File: config.mk
export PLATFORM = asap7
export DESIGN_NAME = dmem_lsu
export DESIGN_NICKNAME = d
export VERILOG_FILES = /design/src/rtl/dmem_lsu_pkg.sv /design/src/rtl/dmem_lsu_align.sv /design/src/rtl/dmem_lsu.sv
export SDC_FILE = /design/constraint.sdc
export NUM_CORES = 1
export LEC_CHECK = 0
export BUFFER_PORTS_ARGS = -buffer_cell BUFx2_ASAP7_75t_R
export CORE_MARGIN = 1
export CORE_UTILIZATION = 52
export CORNER = BC
export CTS_BUF_LIST = BUFx8_ASAP7_75t_R
export DETAILED_ROUTE_END_ITERATION = 8
export GPL_ROUTABILITY_DRIVEN = 1
export GPL_TIMING_DRIVEN = 0
export HOLD_SLACK_MARGIN = 10.0
export PLACE_DENSITY = 0.83
export SYNTH_ARGS = -nofsm -noshare
export SYNTH_HDL_FRONTEND = slang
export SYNTH_SLANG_ARGS = --single-unit
File: constraint.sdc
# times in ps, capacitances in fF
create_clock -name clk -period 190 [get_ports clk]
set_clock_uncertainty 15 [all_clocks]
set_input_delay 9.5 -clock clk [delete_from_list [all_inputs] [get_ports clk]]
set_output_delay 9.5 -clock clk [all_outputs]
set_load 0.5 [all_outputs]
File: src/rtl/dmem_lsu_pkg.sv
`default_nettype none
// ============================================================================
// Module  : dmem_lsu_pkg
// Purpose : Shared access-size codes, LSU state encoding and the
//           word-boundary crossing test used by the data-memory load/store
//           unit.
// Contents: DMEM_EXT_* size codes, lsu_state_e, crosses_word().
// Revision: 1.0 - initial release
// ============================================================================
package dmem_lsu_pkg;

  // Access size codes: number of bytes is 1 << code
  localparam logic [1:0] DMEM_EXT_BYTE  = 2'd0;
  localparam logic [1:0] DMEM_EXT_HALF  = 2'd1;
  localparam logic [1:0] DMEM_EXT_WORD  = 2'd2;
  localparam logic [1:0] DMEM_EXT_DWORD = 2'd3;

  typedef enum logic [2:0] {
    LSU_IDLE  = 3'd0,
    LSU_ACC0  = 3'd1,
    LSU_WAIT0 = 3'd2,
    LSU_ACC1  = 3'd3,
    LSU_WAIT1 = 3'd4,
    LSU_ERR   = 3'd5,
    LSU_RESP  = 3'd6
  } lsu_state_e;

  // True when an access of the given size starting at byte offset 'off'
  // runs past the end of a BYTES-wide memory word.
  function automatic logic crosses_word(input logic [31:0] off,
                                        input logic [1:0]  size,
                                        input int unsigned bytes);
    return (off + (32'd1 << size)) > bytes;
  endfunction

endpackage
`default_nettype wire

File: src/rtl/dmem_lsu_align.sv
`default_nettype none
// ============================================================================
// Module  : lsu_align
// Purpose : Combinational lane logic for the load/store unit. Builds the
//           byte enables and write-data lanes for both beats of an access
//           and merges/extends load data from up to two memory words.
// Ports   : size, unsign, off      - latched access attributes
//           wdata                  - LSB-aligned store data
//           rdata0, rdata1         - captured read words for beat 0 / beat 1
//           be0, be1               - byte enables for beat 0 / beat 1
//           wdata0, wdata1         - lane-shifted store data per beat
//           rdata                  - aligned, extended load result
// Revision: 1.0 - initial release
// ============================================================================
module lsu_align #(
  parameter int XLEN = 32
) (
  input  logic [1:0]                  size,
  input  logic                        unsign,
  input  logic [$clog2(XLEN/8)-1:0]   off,
  input  logic [XLEN-1:0]             wdata,
  input  logic [XLEN-1:0]             rdata0,
  input  logic [XLEN-1:0]             rdata1,
  output logic [XLEN/8-1:0]           be0,
  output logic [XLEN/8-1:0]           be1,
  output logic [XLEN-1:0]             wdata0,
  output logic [XLEN-1:0]             wdata1,
  output logic [XLEN-1:0]             rdata
);

  localparam int BYTES = XLEN / 8;

  logic [2*BYTES-1:0] len_mask;
  logic [2*BYTES-1:0] be_wide;
  logic [2*XLEN-1:0]  wd_wide;
  logic [XLEN-1:0]    raw;
  logic [XLEN-1:0]    keep_mask;
  logic               sign;

  always_comb begin
    len_mask = '0;
    for (int i = 0; i < 2*BYTES; i++) begin
      if (i < (1 << size)) len_mask[i] = 1'b1;
    end

    // Mask spans two words so the bits pushed past BYTES become beat 1
    be_wide = len_mask << off;
    be0     = be_wide[BYTES-1:0];
    be1     = be_wide[2*BYTES-1:BYTES];

    // Upper half of the double-width shift is exactly wdata >> 8*(BYTES-off)
    wd_wide = {{XLEN{1'b0}}, wdata} << {off, 3'b000};
    wdata0  = wd_wide[XLEN-1:0];
    wdata1  = wd_wide[2*XLEN-1:XLEN];

    raw = XLEN'({rdata1, rdata0} >> {off, 3'b000});

    keep_mask = '0;
    for (int i = 0; i < XLEN; i++) begin
      keep_mask[i] = len_mask[i/8];
    end

    case (size)
      2'd0:    sign = raw[7];
      2'd1:    sign = raw[15];
      2'd2:    sign = raw[31];
      default: sign = raw[XLEN-1];
    endcase

    rdata = (raw & keep_mask) | ((sign && !unsign) ? ~keep_mask : '0);
  end

endmodule
`default_nettype wire

File: src/rtl/dmem_lsu.sv
`default_nettype none
// ============================================================================
// Module  : dmem_lsu
// Purpose : Registered, handshaked load/store unit between the core and a
//           synchronous byte-enabled data memory. One request at a time,
//           one response pulse per request; word-crossing accesses are
//           split into two beats or reported as errors.
// Ports   : clk, rst (async, active-low)
//           req_*  - request handshake and attributes from the core
//           rsp_*  - one-cycle response pulse, load data, error flag
//           mem_*  - memory request/grant, word index, byte enables, data
// Revision: 1.0 - initial release
// ============================================================================
module dmem_lsu
  import dmem_lsu_pkg::*;
#(
  parameter int XLEN           = 32,
  parameter int AWIDTH         = 16,
  parameter bit MISALIGN_SPLIT = 1'b1
) (
  input  logic                               clk,
  input  logic                               rst,
  input  logic                               req_valid,
  output logic                               req_ready,
  input  logic                               req_we,
  input  logic [1:0]                         req_size,
  input  logic                               req_unsign,
  input  logic [AWIDTH-1:0]                  req_addr,
  input  logic [XLEN-1:0]                    req_wdata,
  output logic                               rsp_valid,
  output logic [XLEN-1:0]                    rsp_rdata,
  output logic                               rsp_err,
  output logic                               mem_req,
  input  logic                               mem_gnt,
  output logic [AWIDTH-$clog2(XLEN/8)-1:0]   mem_addr,
  output logic [XLEN/8-1:0]                  mem_be,
  output logic [XLEN-1:0]                    mem_wdata,
  input  logic [XLEN-1:0]                    mem_rdata
);

  localparam int BYTES  = XLEN / 8;
  localparam int BSH    = $clog2(BYTES);
  localparam int IWIDTH = AWIDTH - BSH;

  lsu_state_e        state;
  logic              ready;
  logic              we_q;
  logic [1:0]        size_q;
  logic              unsign_q;
  logic [AWIDTH-1:0] addr_q;
  logic [XLEN-1:0]   wdata_q;
  logic              split_q;
  logic [XLEN-1:0]   rdata0_q;
  logic [XLEN-1:0]   rdata1_q;

  logic              illegal_in;
  logic              cross_in;
  logic [IWIDTH-1:0] idx;
  logic [IWIDTH-1:0] idx_next;
  logic [BYTES-1:0]  be0, be1;
  logic [XLEN-1:0]   wdata0, wdata1, merged;

  assign illegal_in = (XLEN == 32) && (req_size == DMEM_EXT_DWORD);
  assign cross_in   = crosses_word(32'(req_addr[BSH-1:0]), req_size, BYTES);

  always_ff @(posedge clk or negedge rst) begin
    if (!rst) begin
      state    <= LSU_IDLE;
      ready    <= 1'b0;
      we_q     <= 1'b0;
      size_q   <= '0;
      unsign_q <= 1'b0;
      addr_q   <= '0;
      wdata_q  <= '0;
      split_q  <= 1'b0;
      rdata0_q <= '0;
      rdata1_q <= '0;
    end else begin
      // ready is registered so it reads 0 throughout reset and only rises
      // on the edge that lands the FSM in IDLE
      ready <= 1'b0;
      case (state)
        LSU_IDLE: begin
          if (req_valid && ready) begin
            we_q     <= req_we;
            size_q   <= req_size;
            unsign_q <= req_unsign;
            addr_q   <= req_addr;
            wdata_q  <= req_wdata;
            rdata0_q <= '0;
            // Single-beat loads merge against zero in the upper word
            rdata1_q <= '0;
            split_q  <= cross_in;
            if (illegal_in || (cross_in && !MISALIGN_SPLIT)) state <= LSU_ERR;
            else                                             state <= LSU_ACC0;
          end else begin
            ready <= 1'b1;
          end
        end
        LSU_ACC0: begin
          if (mem_gnt) begin
            if (!we_q)       state <= LSU_WAIT0;
            else if (split_q) state <= LSU_ACC1;
            else             state <= LSU_RESP;
          end
        end
        LSU_WAIT0: begin
          rdata0_q <= mem_rdata;
          state    <= split_q ? LSU_ACC1 : LSU_RESP;
        end
        LSU_ACC1: begin
          if (mem_gnt) state <= we_q ? LSU_RESP : LSU_WAIT1;
        end
        LSU_WAIT1: begin
          rdata1_q <= mem_rdata;
          state    <= LSU_RESP;
        end
        LSU_ERR, LSU_RESP: begin
          ready <= 1'b1;
          state <= LSU_IDLE;
        end
        default: state <= LSU_IDLE;
      endcase
    end
  end

  lsu_align #(.XLEN(XLEN)) u_align (
    .size   (size_q),
    .unsign (unsign_q),
    .off    (addr_q[BSH-1:0]),
    .wdata  (wdata_q),
    .rdata0 (rdata0_q),
    .rdata1 (rdata1_q),
    .be0    (be0),
    .be1    (be1),
    .wdata0 (wdata0),
    .wdata1 (wdata1),
    .rdata  (merged)
  );

  assign idx      = addr_q[AWIDTH-1:BSH];
  // Natural wrap of the index width sends the top word's successor to 0
  assign idx_next = idx + {{(IWIDTH-1){1'b0}}, 1'b1};

  assign req_ready = ready;
  assign mem_req   = (state == LSU_ACC0) || (state == LSU_ACC1);
  assign mem_addr  = (state == LSU_ACC0) ? idx :
                     (state == LSU_ACC1) ? idx_next : '0;
  assign mem_be    = (we_q && state == LSU_ACC0) ? be0 :
                     (we_q && state == LSU_ACC1) ? be1 : '0;
  assign mem_wdata = (we_q && state == LSU_ACC0) ? wdata0 :
                     (we_q && state == LSU_ACC1) ? wdata1 : '0;
  assign rsp_valid = (state == LSU_RESP) || (state == LSU_ERR);
  assign rsp_err   = (state == LSU_ERR);
  assign rsp_rdata = (state == LSU_RESP && !we_q) ? merged : '0;

endmodule
`default_nettype wire

; Word level (Yosys, flattened, before mapping)
; Index checks and enable logic that the tools add are counted.
[totals]
register_bits = 121
latchBits = 0
mem_bits_rw = 0
romBits = 0
inputBits = 88
memories = 0
[classes]
addsub = 2
n_mul = 0
n_div = 0
magnitude_cmp = 9
n_eq_ne = 11
shift = 5
muxes = 30
bitwise = 3
n_reduce_logical = 18
[op_table]
columns = cell, count
row1 = $mux W32, 5
row2 = $lt A4 B32 Y1 const A, 4
row3 = $pmux W32 S2, 2
row4 = $lt A3 B32 Y1 const A, 2
row5 = $shl A1 B2 Y32 const A, 2
row6 = $shl A32 B5 Y64, 1
row7 = $shr A64 B5 Y32, 1
row8 = $add A2 B32 Y32, 1
row9 = $and A32 B32 Y32, 1
row10 = $gt A32 B3 Y1 const B, 1
row11 = $lt A1 B32 Y1 const A, 1
row12 = $lt A2 B32 Y1 const A, 1
row13 = $not A32 Y32, 1
row14 = $or A32 B32 Y32, 1
row15 = $mux W14, 2
row16 = $mux W3, 6
row17 = $pmux W3 S5, 1
row18 = $add A14 B1 Y14 const B, 1
row19 = $eq A3 B3 Y1 const B, 3
row20 = $mux W1, 9
row21 = $mux W4, 2
row22 = $shl A8 B2 Y8, 1
row23 = $eq A3 B2 Y1 const B, 2
row24 = $ne A2 B2 Y1 const B, 3
row25 = other kinds (14), 24

; Depth between registers and ports, before layout
; Gate-level depths: netlist (run 1).
[logic_depth]
word_depth = 7
ltp_mapped = 7
mapped_depth_nobuf = 5

; Hierarchy
; Synthesis (run 1) repeated with hierarchy kept, for this count alone.
[hier_totals]
cells_unflattened = 1011
area_unflattened_um2 = 127.385
[modules_own_cells]
columns = mod, n_inst, cells_per_inst, area_each_um2, seq_area_each_um2
row1 = dmem_lsu, 1, 618, 91.067, 45.869
row2 = lsu_align, 1, 393, 36.319, 0.000

; Worst setup path after synthesis (run 1)
; No wires, ideal clock.
[synth_path]
path_type = register -> output
startpoint = register state[1]
endpoint = output port mem_addr[12]
t_arrival_ps = 196.8
setup_slack_ps = -31.3
stages_incl_launch_ff = 6
path_buffers = 0
cell_sequence = DFFASRHQNx1 > OR5x2 > OR3x2 > OR3x2 > XOR2x2 > AND2x4
[synth_via]
elab_chain_len = 3
elab_cells_between_ends = 4
classes_between = eq/ne (2) / mux (2)
[synth_lines]
columns = element, line_no
row1 = from (decl), dmem_lsu.sv:45  ; lsu_state_e state;
row2 = from (signal assigned), dmem_lsu.sv:109  ; state <= split_q ? LSU_ACC1 : LSU_RESP;
row3 = from (signal assigned), dmem_lsu.sv:112  ; if (mem_gnt) state <= we_q ? LSU_RESP : LSU_WAIT1;
row4 = $eq A3 B2 Y1, dmem_lsu.sv:148  ; (state == LSU_ACC1) ? idx_next : '0;
row5 = $mux W14, dmem_lsu.sv:148
row6 = $mux W14 (*), dmem_lsu.sv:147  ; assign mem_addr = (state == LSU_ACC0) ? idx :
row7 = to (decl), dmem_lsu.sv:35  ; output logic [AWIDTH-$clog2(XLEN/8)-1:0] mem_addr,
; Mark *: on every way between the ends. The rest lies on a longest branch, timed or not.

; Worst setup path after layout (run 1)
[layout_path]
startpoint = register addr_q[10]
endpoint = output port mem_addr[12]
[layout_via]
elab_chain_len = 3
[layout_lines]
columns = element, line_no
row1 = from (decl), dmem_lsu.sv:50  ; logic [AWIDTH-1:0] addr_q;
row2 = from (signal assigned), dmem_lsu.sv:88  ; addr_q <= req_addr;
row3 = $add A14 B1 Y14, dmem_lsu.sv:143  ; assign idx_next = idx + {{(IWIDTH-1){1'b0}}, 1'b1};
row4 = $mux W14, dmem_lsu.sv:148
row5 = $mux W14, dmem_lsu.sv:147
; No other way between the ends.

==> results of run 1 <==
metal layers:
metal / track usage, % / vias up / part of all wire, %
M5: 5.34 / 12 / 7.6
M1: - / 4395 / -
M7: 0 / - / 0.058
M3: 38.1 / 2131 / 50
M6: 0 / 4 / 0.17
M4: 5.69 / 448 / 18
M2: 37.7 / 7009 / 24
cells in the mapped netlist:
master	instances
DFFASRHQNx1_ASAP7_75t_R	113
AND3x1_ASAP7_75t_R	23
TIEHIx1_ASAP7_75t_R	1
AND2x4_ASAP7_75t_R	1
OR5x1_ASAP7_75t_R	3
AO32x1_ASAP7_75t_R	9
OR4x1_ASAP7_75t_R	3
OA211x2_ASAP7_75t_R	45
XOR2x2_ASAP7_75t_R	3
AO21x1_ASAP7_75t_R	101
AND4x1_ASAP7_75t_R	2
INVx2_ASAP7_75t_R	1
NAND2x1_ASAP7_75t_R	53
OR3x2_ASAP7_75t_R	2
AOI21x1_ASAP7_75t_R	18
AND3x2_ASAP7_75t_R	1
AO22x1_ASAP7_75t_R	24
OR2x2_ASAP7_75t_R	6
OR3x1_ASAP7_75t_R	30
AND5x1_ASAP7_75t_R	2
BUFx4f_ASAP7_75t_R	2
AO221x1_ASAP7_75t_R	1
OA222x2_ASAP7_75t_R	8
INVx3_ASAP7_75t_R	1
OAI21x1_ASAP7_75t_R	36
BUFx3_ASAP7_75t_R	11
BUFx2_ASAP7_75t_R	59
OA21x2_ASAP7_75t_R	81
AND2x2_ASAP7_75t_R	53
INVx1_ASAP7_75t_R	56
OR2x4_ASAP7_75t_R	3
OR5x2_ASAP7_75t_R	1
OR3x4_ASAP7_75t_R	1
NOR2x1_ASAP7_75t_R	57
NAND3x1_ASAP7_75t_R	1
OAI22x1_ASAP7_75t_R	9
cell families after synthesis:
group,after synthesis,share of synthesized area (%)
XOR/XNOR,3,0.442
AO/OA/AOI/OAI,332,32.8
buffers and inverters,130,7.42
AND/OR/NAND/NOR,242,20.0
other,1,0.0402
flip-flops,113,39.3
where the power goes:
part	total, uW	internal (uW)	switching, uW
Sequential	2210	1570	639
Clock	897	443	454
Combinational	5570	3040	2530
state kept, by name, indices dropped and copies added (netlist names):
name and cells:
rdata0_q 32, wdata_q 32, rdata1_q 24, addr_q 16, state 3, size_q 2
req_ready 1, split_q 1, unsign_q 1, we_q 1
metrics by stage:
stage / instances / setup TNS (ps) / hold WS [ps]
after CTS: 1586 / -8241 / -19.5
after floorplan: 933 / -570 / -22.4
after global placement: 1212 / -4088 / 9.21
after detailed placement: 1213 / -4127 / 9.39
after global routing: 1751 / -12126 / 12.7
final: 1751 / -11412 / 13.7
cell type report:
| type | instances | share of cell area (%) |
|---|---|---|
| Buffer | 65 | 5.30 |
| Clock buffer | 17 | 1.59 |
| Clock inverter | 15 | 0.614 |
| Inverter | 58 | 1.50 |
| Multi-Input combinational cell | 579 | 33.0 |
| Sequential cell | 113 | 22.8 |
| Tap cell | 106 | 1.65 |
| Tie cell | 113 | 2.64 |
| Timing Repair Buffer | 685 | 30.8 |
path summary, 6_finish.rpt:
| kind | end | start | slack (ps) |
|---|---|---|---|
| min | rdata0_q[14] | rst | 14 |
| max | mem_addr[12] | addr_q[10] | -94 |
| min reg2reg | rdata1_q[11] | rdata1_q[11] | 36 |
| max reg2reg | wdata_q[26] | state[1] | -59 |
| min in group clk | wdata_q[29] | req_wdata[29] | 14 |
| max in group asynchronous | rdata0_q[28] | rst | 86 |
worst min-delay path, cell delays in order:
cell                 delay (ps)
BUFx2_ASAP7_75t_R            10
BUFx2_ASAP7_75t_R            12
BUFx2_ASAP7_75t_R            11
BUFx2_ASAP7_75t_R            12
BUFx3_ASAP7_75t_R            11
BUFx2_ASAP7_75t_R            15
BUFx16f_ASAP7_75t_R          16
what timing repair did:
| action | in CTS | in global routing |
|---|---|---|
| gates cloned | 26 | 2 |
| hold buffers | 267 | 161 |
| pin swaps | 47 | 64 |
| setup buffers | 49 | 14 |
| resized for setup | 327 | 96 |
| endpoints found under the hold margin | 165 | 55 |
| endpoints found under the setup margin | 190 | 198 |
==> summary by stage, run 1 <==
Routing
The routed wire length is 5.21 mm. The first detailed-routing pass took 4 iterations. After detailed routing, the average wire length per cell comes to 2.97 um.

The final routed DRC violation total is 0. The M2 routed wirelength after detailed routing is 1.25 mm. Summing over every cut layer, the via total after detailed routing is 14,000.

The M3 layer wire length in the routed design is 2.58 mm. Wire segments on M4 add up to 961 um in the final route. The routed via count divided by cell count is 7.99. In this run, the number of DRC markers left after iteration 0 of detailed routing was 338.

In this run the remaining antenna-violating nets after routing total 0.

STA
The count of endpoints failing setup in the final report is 198. The final cycle utilization of the critical path is 150%. The number of endpoints with negative hold slack in the final report is 0. The time the final worst path needs with I/O delays and setup is 284 ps. The relative slew slack is 45.5%.

The maximum clock rate is 3.52 GHz. The number of pins exceeding their max-slew limit in the final report is 0. Setup slack on the critical path of the routed design comes to -94.2 ps. Setup repair after global routing could not meet its margin everywhere.

For the pin with the worst max-slew slack, the measured transition is 174 ps.

GRT
The pin count of the biggest net entering global routing is 62. The via count of the first global-routing pass is 11,000. The leftover overflow at the end of global routing is 0. In the global route stage, overall resource usage came out at 17.8%.

The first-pass GRT wire length is 5.93 mm.

Yosys
The cell type contributing the most total cell area after synthesis is DFFASRHQNx1_ASAP7_75t_R. The cell area that synthesis handed to floorplanning was 109 sq um. The post-synthesis cell type count is 36. In the synthesized netlist, the number of instances is 821.

The average instance in the mapped netlist occupies 0.133 sq um. The count of synthesis-stage warnings from yosys is 1. The post-synthesis sequential element count is 113. The share of the synthesized area in the top cell type is 39.3%.

After synthesis, flip-flops and latches occupy 39.3% of the total area. Ranked by total cell area, the synthesized netlist is headed by DFFASRHQNx1_ASAP7_75t_R 39%, AO21x1_ASAP7_75t_R 8.1%, OA21x2_ASAP7_75t_R 7.6%.

Clock tree
For this design, the sink count on the clock tree is 113. The number of buffers added by the clock tree synthesis step is 17. The maximum buffer depth of the clock tree is 2. The clock root buffer is BUFx8_ASAP7_75t_R. The clock slew seen by the registers of the worst setup and hold paths is 14 ps.

The clock latency of the later-clocked register in the worst-skew pair is 49 ps. The CTS tree is done. The depth of the CTS H-tree is 4.

Critical path
The critical path crosses 6 cells after its start point. Data on the critical path is required at its endpoint by 166 ps. The signal on the critical path passes through OR5x1 > OR3x2 > OR3x2 > XOR2x2 > AND2x4 > BUFx3. The sum of buffers and inverters on the critical path is 1. In this design, the largest share of critical-path delay is due to simple AND/OR/NAND/NOR gates. At the worst endpoint, the arrival time is 260 ps. Measured in cells, the most critical reg-to-reg path has a length of 11. STA classifies the critical path endpoint as an output port. On the critical path, the stage with the largest delay is an instance of DFFASRHQNx1_ASAP7_75t_R. The worst setup path is launched from a register. On the worst path, the slowest cell contributes a delay of 58 ps. The largest fanout of any net on the critical path is 4. The library cell appearing most often on the critical path is OR3x2_ASAP7_75t_R.

The critical path class is register to output port.

Run
Across the run, the number of max-cap violations was 0.

Pwr
The total power draw is 8680 uW. The static leakage is 0.122 uW. For this design the ratio of total power to cell area is 46,300 mW/mm^2. The maximum vdd drop is 17,200 uV.

Place
After detailed placement, the total cell area comes to 130 sq um. The congestion estimate from routability-driven global placement came to 0.580. The detailed placement HPWL is 2.28 mm. Buffers placed on the I/O ports in this run total 173. OpenSTA, run right after detailed placement, puts the worst setup slack at -56.5 ps.

Die
The die is 16.5 um wide. The number of core rows is 53. 174 I/O pins were placed. Once the floorplan was initialized, standard cells occupied 52.8% of the core. The overall die area is 271 sq um. The y dimension of the die is 16.5 um. The total area inside the core boundary comes to 206 sq um.

Layout
Once layout is complete, the utilization of the core stands at 90.9%. The post-route standard cell area excluding fillers is 188 sq um. For this run, the post-layout net count is 1,720. The ratio of cells with drive above 1 in the final layout is 65.0%. The area of the multi-input gates is 61.9 sq um. In the layout the commonest cells are 535 x BUFx2_ASAP7_75t_R, 118 x BUFx3_ASAP7_75t_R, 113 x DFFASRHQNx1_ASAP7_75t_R, 113 x TIEHIx1_ASAP7_75t_R, 100 x AO21x1_ASAP7_75t_R. The count of inserted antenna diode cells is 0.

The most frequent standard cell in the layout excluding fill and tap cells is BUFx2_ASAP7_75t_R. The filler cell count in the final layout is 499. The synthesis-to-finish area growth is 72.2%. Summing all flip-flop and latch instances after layout gives 42.8 sq um.

Outcome
The flow ran to the end, but the final reports show violations. The checks that failed: setup timing.

Min path
The type of the tightest min-delay check is input pin to asynchronous set/reset pin.
(Power assumes the default switching activity.)
==> run 2, diff against run 1 <==
Settings changed: PLACE_DENSITY 0.83 to 0.77.
==> run 2 against run 1 <==
- the flow still finishes with violations (setup timing)
- power grew 5.2%
- cell count grew 1.7%
- highest routed layer is now M6
- combinational power grew 6.6%
- routed wire length grew 3.0%
- core utilization grew 3.2 points
- first-iteration DRC count grew 19%
- sequential share of layout area shrank 0.77 points
- critical path type unchanged
- non-clock buffer count grew 30
- register-to-register slack gained 4 ps
- clock power grew 6.9%
==> summary by stage, run 2 (synthesized netlist as in run 1, its figures left out) <==
Routing
The iteration count of the initial detailed-routing pass was 5 (+1). The routed via count divided by cell count is 8.00 (about the same). The number of nets with antenna violations after routing came to 0 (unchanged). The total number of vias came to 14,200 (+1.7%). The routed wire length is 5.36 mm (+3.0%). The routed length on M4 is 978 um (+1.8%).

The final routed DRC violation total is 0 (unchanged). The average wire per standard cell came to 3.01 um (+1.3%). The M3 layer wire length in the routed design is 2.72 mm (+5.1%). The number of DRC violations after detailed-routing iteration 0 was 402 (+19%).

The M2 routed wirelength after detailed routing is 1.23 mm (-1.8%).

GRT
The leftover overflow at the end of global routing is 0 (unchanged). The overall global routing resource usage is 16.4% (-1.4 points). The via count of the first global-routing pass is 10,400 (-5.5%).

The pin count of the biggest net entering global routing is 62 (unchanged). The first-pass GRT wire length is 5.49 mm (-7.4%).

Pwr
The power density normalized to cell area was 47,000 mW/mm^2 (+1.6%). The maximum vdd drop is 17,000 uV (-1.4%). The total power draw was 9130 uW (+5.2%).

The static leakage came to 0.130 uW (+6.0%).

Die
The overall die area was 271 sq um (unchanged). The effective utilization at floorplan is 52.8% (unchanged). The die boundary width is 16.5 um (unchanged). The core box area is 206 sq um (unchanged).

The y dimension of the die is 16.5 um (unchanged). The number of top-level pins is 174 (unchanged). The number of core rows was 53 (unchanged).

Min path
The worst hold path terminates at addr_q[0]. In this run the most critical hold path is launched from req_addr[0]. The min-delay analysis places its worst path in the category input pin to register. The cell depth of the worst min-delay path is 6.

Clock tree
The tree is rooted in a BUFx8_ASAP7_75t_R. The clock latency of the later-clocked register in the worst-skew pair is 49 ps (about the same). The number of buffers added by the clock tree synthesis step is 17 (unchanged). TritonCTS built the clock tree. The depth of the CTS H-tree came to 4 (unchanged).

The maximum buffer depth of the clock tree is 2 (unchanged). The clock slew seen by the registers of the worst setup and hold paths was 13 ps (about the same). The clock sink count is 113 (unchanged).

Critical path
The sum of buffers and inverters on the critical path is 6 (+5). The worst setup path is of the register to output port kind. The largest fanout of any net on the critical path came to 9 (+5). The worst register-to-register path begins at state[1]. The delay contributed by the slowest stage of the critical path is 54 ps (-4 ps).

The endpoint kind of the worst setup timing path is an output port. The number of cell instances on the worst register-to-register path is 10 (-1). Traced cell by cell, the critical path runs through BUFx3 > INVx3 > BUFx3 > OR4x1 > OR3x1 > BUFx6f > OA222x2 > INVx1 > BUFx3. The launching element type of the critical path is a register.

The required time of the critical path was 166 ps (about the same). The worst register-to-register path ends at addr_q[9]. The data arrival time of the critical path is 266 ps (+6 ps). The slowest cell on the critical path is DFFASRHQNx1_ASAP7_75t_R. The register-to-register setup slack is -55 ps (+4 ps). The family with the most delay on the worst path is buffers and inverters. The library cell appearing most often on the critical path is BUFx3_ASAP7_75t_R.

Layout
The library cells used most frequently in the layout, excluding fill and tap cells, are 533 x BUFx2_ASAP7_75t_R, 117 x BUFx3_ASAP7_75t_R, 113 x DFFASRHQNx1_ASAP7_75t_R, 113 x TIEHIx1_ASAP7_75t_R, 100 x AO21x1_ASAP7_75t_R. The count of inserted antenna diode cells is 0 (unchanged). The largest registers in the layout are rdata0_q: 32 flops, wdata_q: 32 flops, rdata1_q: 24 flops. Compared with the post-synthesis result, the final layout area differs by 78.2%. The post-route standard cell area excluding fillers is 194 sq um (+3.5%).

The most frequent standard cell in the layout excluding fill and tap cells is BUFx2_ASAP7_75t_R. The ratio of cells with drive above 1 in the final layout is 65.6% (+0.63 points). The final layout net count is 1,750 (+1.7%).

STA
The time the final worst path needs with I/O delays and setup was 290 ps (+6.29 ps). The maximum clock rate is 3.44 GHz (-2.2%). The worst slack on hold paths is 14.9 ps (+1.19 ps).

The number of pins exceeding their max-slew limit in the final report came to 0 (unchanged). The measured slew at the worst slew-check pin was 184 ps (+9.84 ps). The sum of negative setup slack is -11,729 ps (-317 ps).

The worst setup margin is -100 ps (-6.29 ps). Setup repair after global routing could not meet its margin everywhere. The number of endpoints with negative hold slack in the final report was 0 (unchanged). The relative slew slack is 42.4% (-3.1 points). The final cycle utilization of the critical path came to 153% (+3.3 points). The count of endpoints failing setup in the final report is 197 (-0.51%).

Place
The total placed instance area is 130 sq um (unchanged). The post-placement setup slack is -57.0 ps (-0.454 ps). The detailed placement HPWL came to 2.26 mm (-0.60%). The placer's final routability congestion estimate was 0.592 (+2.0%). The number of buffer cells added on primary ports is 173 (unchanged).

Outcome
The flow ran to the end, but the final reports show violations. The final reports fail on setup timing.

Run
The max-cap violation count is 0 (unchanged).
run 2: changes by cell type in the layout (fill, tap and decap cells not counted), moves of 2 or more:
| cell | before | now |
|---|---|---|
| BUFx6f_ASAP7_75t_R | 43 | 78 |
| AND2x2_ASAP7_75t_R | 48 | 35 |
| AND2x4_ASAP7_75t_R | 6 | 19 |
| INVx2_ASAP7_75t_R | 10 | 4 |
| CKINVDCx5p33_ASAP7_75t_R | 0 | 3 |
| INVx4_ASAP7_75t_R | 5 | 2 |
| BUFx2_ASAP7_75t_R | 535 | 533 |
| BUFx4f_ASAP7_75t_R | 14 | 12 |
| INVx1_ASAP7_75t_R | 49 | 51 |
| INVx5_ASAP7_75t_R | 5 | 7 |
| NAND2x1_ASAP7_75t_R | 51 | 49 |
| NAND2x2_ASAP7_75t_R | 2 | 4 |
run 2: worst max path at each step:
stage	startpoint	endpoint	slack [ps]	depth (start not counted)
floorplan	state[1]	mem_addr[12]	-31	5
detailed placement	state[1]	mem_addr[12]	-57	6
global placement	state[1]	mem_addr[12]	-58	6
finish	state[1]	mem_wdata[19]	-100	9
global route	state[1]	mem_wdata[19]	-102	9
CTS	state[1]	mem_addr[12]	-86	6
run 2: cell type report:
class | count | area (sq um)
tie | 113 | 4.94
buffer | 65 | 11.1
inverter | 58 | 2.76
clock inverter | 15 | 2.32
fill | 365 | 12.2
timing repair buffer | 715 | 61.4
multi-input combinational | 579 | 62.7
tap | 106 | 3.09
clock buffer | 17 | 2.97
sequential | 113 | 42.8
run 2: where the power goes:
group	switching (uW)	leakage, uW	internal, uW	total (uW)
sequential	663	0.0132	1570	2230
clock	497	0.00375	462	959
combinational	2620	0.113	3320	5940
run 2: per-layer routing:
layer | global-route usage [%] | part of all wire [%]
M6 | 0 | 0.11
M7 | 0 | 0
M4 | 5.36 | 18
M3 | 34.0 | 51
M2 | 36.2 | 23
M5 | 4.46 | 8.1
run 2: worst register-to-register path: stages (launching register included):
cell and delay (ps):
DFFASRHQNx1_ASAP7_75t_R 54, BUFx3_ASAP7_75t_R 21, BUFx3_ASAP7_75t_R 13, BUFx6f_ASAP7_75t_R 12
AND5x2_ASAP7_75t_R 36, BUFx6f_ASAP7_75t_R 16, BUFx12f_ASAP7_75t_R 15, BUFx6f_ASAP7_75t_R 16
BUFx12f_ASAP7_75t_R 13, NOR2x1_ASAP7_75t_R 10, AO21x1_ASAP7_75t_R 19
run 2: through the flow:
stage	instances	utilization, %
final	1781	94.1
after global routing	1781	94.1
after CTS	1568	82.2
after detailed placement	1213	63.2
after global placement	1212	63.0
after floorplan	933	-
run 2: timing repair:
action	CTS	global route
pin swaps	53	77
resized for setup	298	194
setup endpoints to repair	190	198
cloned	16	18
setup buffers	45	39
hold endpoints to repair	165	59
hold buffers	263	168
==> run 3, diff against run 2 <==
Settings changed: ABC_AREA from default to 1.
==> run 3 against run 2 <==
- the flow still finishes with violations (setup timing)
- worst hold slack worse by 4.4 ps
- clock power is 8.3% lower
- combinational power down 12%
- non-clock buffer count decreased by 76
- critical path type unchanged
- register-to-register slack gained 3 ps
- synthesized cell count rose by 7.7%
- die area rose by 1.7%
- sequential share of layout area rose by 1.4 points
- power is 14% lower
- sequential power decreased by 18%
==> summary by stage, run 3 <==
STA
The worst setup margin is -100 ps (+0.0960 ps). The count of endpoints failing setup in the final report was 197 (unchanged). The relative slew slack is 35.5% (-6.9 points). The time the final worst path needs with I/O delays and setup is 290 ps (-0.0960 ps). Setup repair after global routing could not meet its margin everywhere. The final cycle utilization of the critical path is 153% (about the same). The maximum clock rate is 3.44 GHz (about the same). The number of endpoints with negative hold slack in the final report is 0 (unchanged).

The number of pins exceeding their max-slew limit in the final report is 0 (unchanged). The measured slew at the worst slew-check pin is 206 ps (+22.1 ps).

Critical path
The largest fanout of any net on the critical path is 10 (+1). The capture point of the critical path is rsp_rdata[23]. Tracing the worst setup path back leads to its startpoint at addr_q[0]. The worst register-to-register path ends at addr_q[2].

The number of cell instances on the worst register-to-register path was 11 (+1). The endpoint kind of the worst setup timing path is an output port. STA classifies the critical path startpoint as a register. The data arrival time of the critical path is 266 ps (about the same). The worst register-to-register path begins at state[1]. The setup path with the least slack is of type register to output port. The register-to-register setup slack is -52 ps (+3 ps). The required time of the critical path is 166 ps (about the same).

Routing
The total number of vias is 13,900 (-2.6%). The iteration count of the initial detailed-routing pass is 4 (-1). The final routed DRC violation total is 0 (unchanged). The routed via count divided by cell count was 7.83 (-2.1%). The number of nets with antenna violations after routing is 0 (unchanged). The number of DRC violations after detailed-routing iteration 0 is 453 (+13%).

The routed wire length is 5.08 mm (-5.3%). The average wire per standard cell is 2.87 um (-4.8%).

Clock tree
TritonCTS built the clock tree. The clock latency of the later-clocked register in the worst-skew pair is 49 ps (about the same). The number of buffers added by the clock tree synthesis step is 17 (unchanged). In this run the clock root is driven by a BUFx8_ASAP7_75t_R. The depth of the CTS H-tree came to 4 (unchanged).

The maximum buffer depth of the clock tree is 2 (unchanged). The clock slew seen by the registers of the worst setup and hold paths is 15 ps (+2 ps). The clock sink count is 113 (unchanged).

Layout
In the layout the commonest cells are 490 x BUFx2_ASAP7_75t_R, 153 x AO21x1_ASAP7_75t_R, 137 x BUFx3_ASAP7_75t_R, 116 x INVx1_ASAP7_75t_R. The final layout net count is 1,740 (-0.57%). The ratio of cells with drive above 1 in the final layout is 54.2% (-11 points). The most frequent standard cell in the layout excluding fill and tap cells is BUFx2_ASAP7_75t_R. The count of inserted antenna diode cells is 0 (unchanged).

In the final layout, the registers with the most flip-flops are rdata0_q: 32 flops, wdata_q: 32 flops, rdata1_q: 24 flops. The utilization after layout was 87.3% (-6.8 points). The synthesis-to-finish area growth is 64.1%.

Yosys
The sequential area share after synthesis is 38.6% (-0.74 points). The async set-or-reset flop fraction in the synthesized netlist was 100% (unchanged). For this run, the leading register cell type out of synthesis is DFFASRHQNx1_ASAP7_75t_R. The most numerous cell in the Yosys netlist is AO21x1_ASAP7_75t_R. Of all cell types, the one taking the most synthesized area is DFFASRHQNx1_ASAP7_75t_R. The synthesized area per cell came to 0.126 sq um (-5.3%). The count of synthesis-stage warnings from yosys is 1 (unchanged). The post-synthesis sequential element count is 113 (unchanged). The share of the synthesized area in the top cell type is 38.6% (-0.74 points). The number of instances in the synthesized netlist is 884 (+7.7%). After synthesis, the most frequently instantiated cells are 157 x AO21x1_ASAP7_75t_R, 128 x INVx1_ASAP7_75t_R, 113 x DFFASRHQNx1_ASAP7_75t_R. Yosys attributes the largest share of cell area to DFFASRHQNx1_ASAP7_75t_R 39%, AO21x1_ASAP7_75t_R 12%, AO32x1_ASAP7_75t_R 7.6%. The post-synthesis instance area came to 111 sq um (+1.9%). The post-synthesis cell type count is 33 (-8.3%).

Run
The max-cap violation count is 0 (unchanged).

Place
The detailed placement HPWL is 2.46 mm (+8.8%). The placer's final routability congestion estimate came to 0.637 (+7.7%). The post-placement setup slack is -54.4 ps (+2.63 ps).

The number of buffer cells added on primary ports came to 173 (unchanged).

GRT
The first-pass GRT wire length came to 6.18 mm (+13%). The overall global routing resource usage was 17.8% (+1.4 points). The pin count of the biggest net entering global routing is 61 (-1.6%). The via count of the first global-routing pass is 11,500 (+11%). The leftover overflow at the end of global routing is 0 (unchanged).

Die
The core box area is 209 sq um (+1.1%). The number of core rows was 53 (unchanged). The die boundary width is 16.6 um (+0.84%).

The overall die area came to 276 sq um (+1.7%). The number of top-level pins is 174 (unchanged). The y dimension of the die is 16.6 um (+0.84%). The effective utilization at floorplan is 53.2% (+0.42 points).

Pwr
The power density normalized to cell area is 43,300 mW/mm^2 (-7.9%). The static leakage is 0.110 uW (-15%). The maximum vdd drop was 16,900 uV (-0.22%).

Outcome
The flow ran to the end, but the final reports show violations. The checks that failed: setup timing.

Min path
In this run the worst hold path is classified as input pin to register.
## run 3: cell types whose count changed after synthesis, moves of 20 or more
cell,delta
INVx1_ASAP7_75t_R,+72
AO32x1_ASAP7_75t_R,+63
AO21x1_ASAP7_75t_R,+56
OA211x2_ASAP7_75t_R,-44
AOI21x1_ASAP7_75t_R,+30
OA21x2_ASAP7_75t_R,-30
OR3x1_ASAP7_75t_R,-29
AND3x1_ASAP7_75t_R,+27
AND2x2_ASAP7_75t_R,-20
## run 3: metal layers
| metal | GRT usage [%] | routed length [um] |
|---|---|---|
| M6 | 0 | 17 |
| M3 | 38.5 | 2510 |
| M4 | 6.33 | 934 |
| M5 | 4.75 | 402 |
| M2 | 36.9 | 1220 |
| M7 | 0 | 0 |
## run 3: kinds of logic (layout without fill, tap and decap cells)
family                    Yosys count  in the layout  synth area share [%]
DFF                               113            113                  38.6
AOI/OAI and AO/OA                 360            360                  33.4
buffers and inverters             202            871                  10.5
xor gates and xnor gates            4              4                 0.578
and+or+nand+nor                   204            204                  16.9
other                               1            113                0.0394
## run 3: how the worst min path moves through the flow
stage / startpoint / endpoint / depth (start not counted)
after detailed placement: req_wdata[7] / wdata_q[7] / 2
after CTS: req_wdata[8] / wdata_q[8] / 4
after global placement: req_wdata[1] / wdata_q[1] / 2
final: mem_rdata[19] / rdata0_q[19] / 6
after floorplan: rst / addr_q[0] / 0
after global routing: mem_rdata[3] / rdata0_q[3] / 6
## run 3: critical path, cell delays in order (launching register included)
cell and delay (ps):
DFFASRHQNx1_ASAP7_75t_R 45, BUFx6f_ASAP7_75t_R 19, INVx5_ASAP7_75t_R 7, BUFx12f_ASAP7_75t_R 14, NOR2x2_ASAP7_75t_R 7, OAI21x1_ASAP7_75t_R 12
AOI21x1_ASAP7_75t_R 12, NOR2x1_ASAP7_75t_R 11, AOI21x1_ASAP7_75t_R 21, NAND2x2_ASAP7_75t_R 14, BUFx12f_ASAP7_75t_R 18, AOI21x1_ASAP7_75t_R 12
BUFx3_ASAP7_75t_R 16
## run 3: per-stage QoR
step / instance area, sq um / power, uW / hold WS [ps] / std cells / setup TNS (ps)
final: 182 / 7890 / 10.5 / 1771 / -11391
after global routing: 182 / 7960 / 10.8 / 1771 / -11739
after CTS: 172 / 7290 / -16.0 / 1654 / -7513
after detailed placement: 132 / 5390 / 9.40 / 1276 / -3954
after global placement: 132 / 5350 / 9.29 / 1275 / -3784
after floorplan: 116 / 4730 / -22.4 / 996 / -462
## run 3: cell type report
class	count	area, sq um
clock buffer	17	2.97
timing repair inverter	1	0.0583
sequential	113	42.8
clock inverter	15	1.12
timing repair buffer	638	52.0
buffer	66	9.45
inverter	134	6.49
fill	651	26.5
tap	106	3.09
tie	113	4.94
multi-input combinational	568	59.2
## run 3: where the power goes
part,internal [uW],total (uW),switching [uW],leakage (uW)
logic,2540,5200,2660,0.0935
registers,1430,1820,387,0.0127
clock network,440,879,439,0.00335
total,4410,7890,3490,0.110
## run 3: what timing repair did
item | 4_1_cts | 5_1_grt
resized for setup | 280 | 45
endpoints found under the hold margin | 167 | 47
hold buffers | 278 | 94
gates cloned | 13 | 3
pin swaps | 61 | 50
endpoints found under the setup margin | 187 | 196
setup buffers | 55 | 29
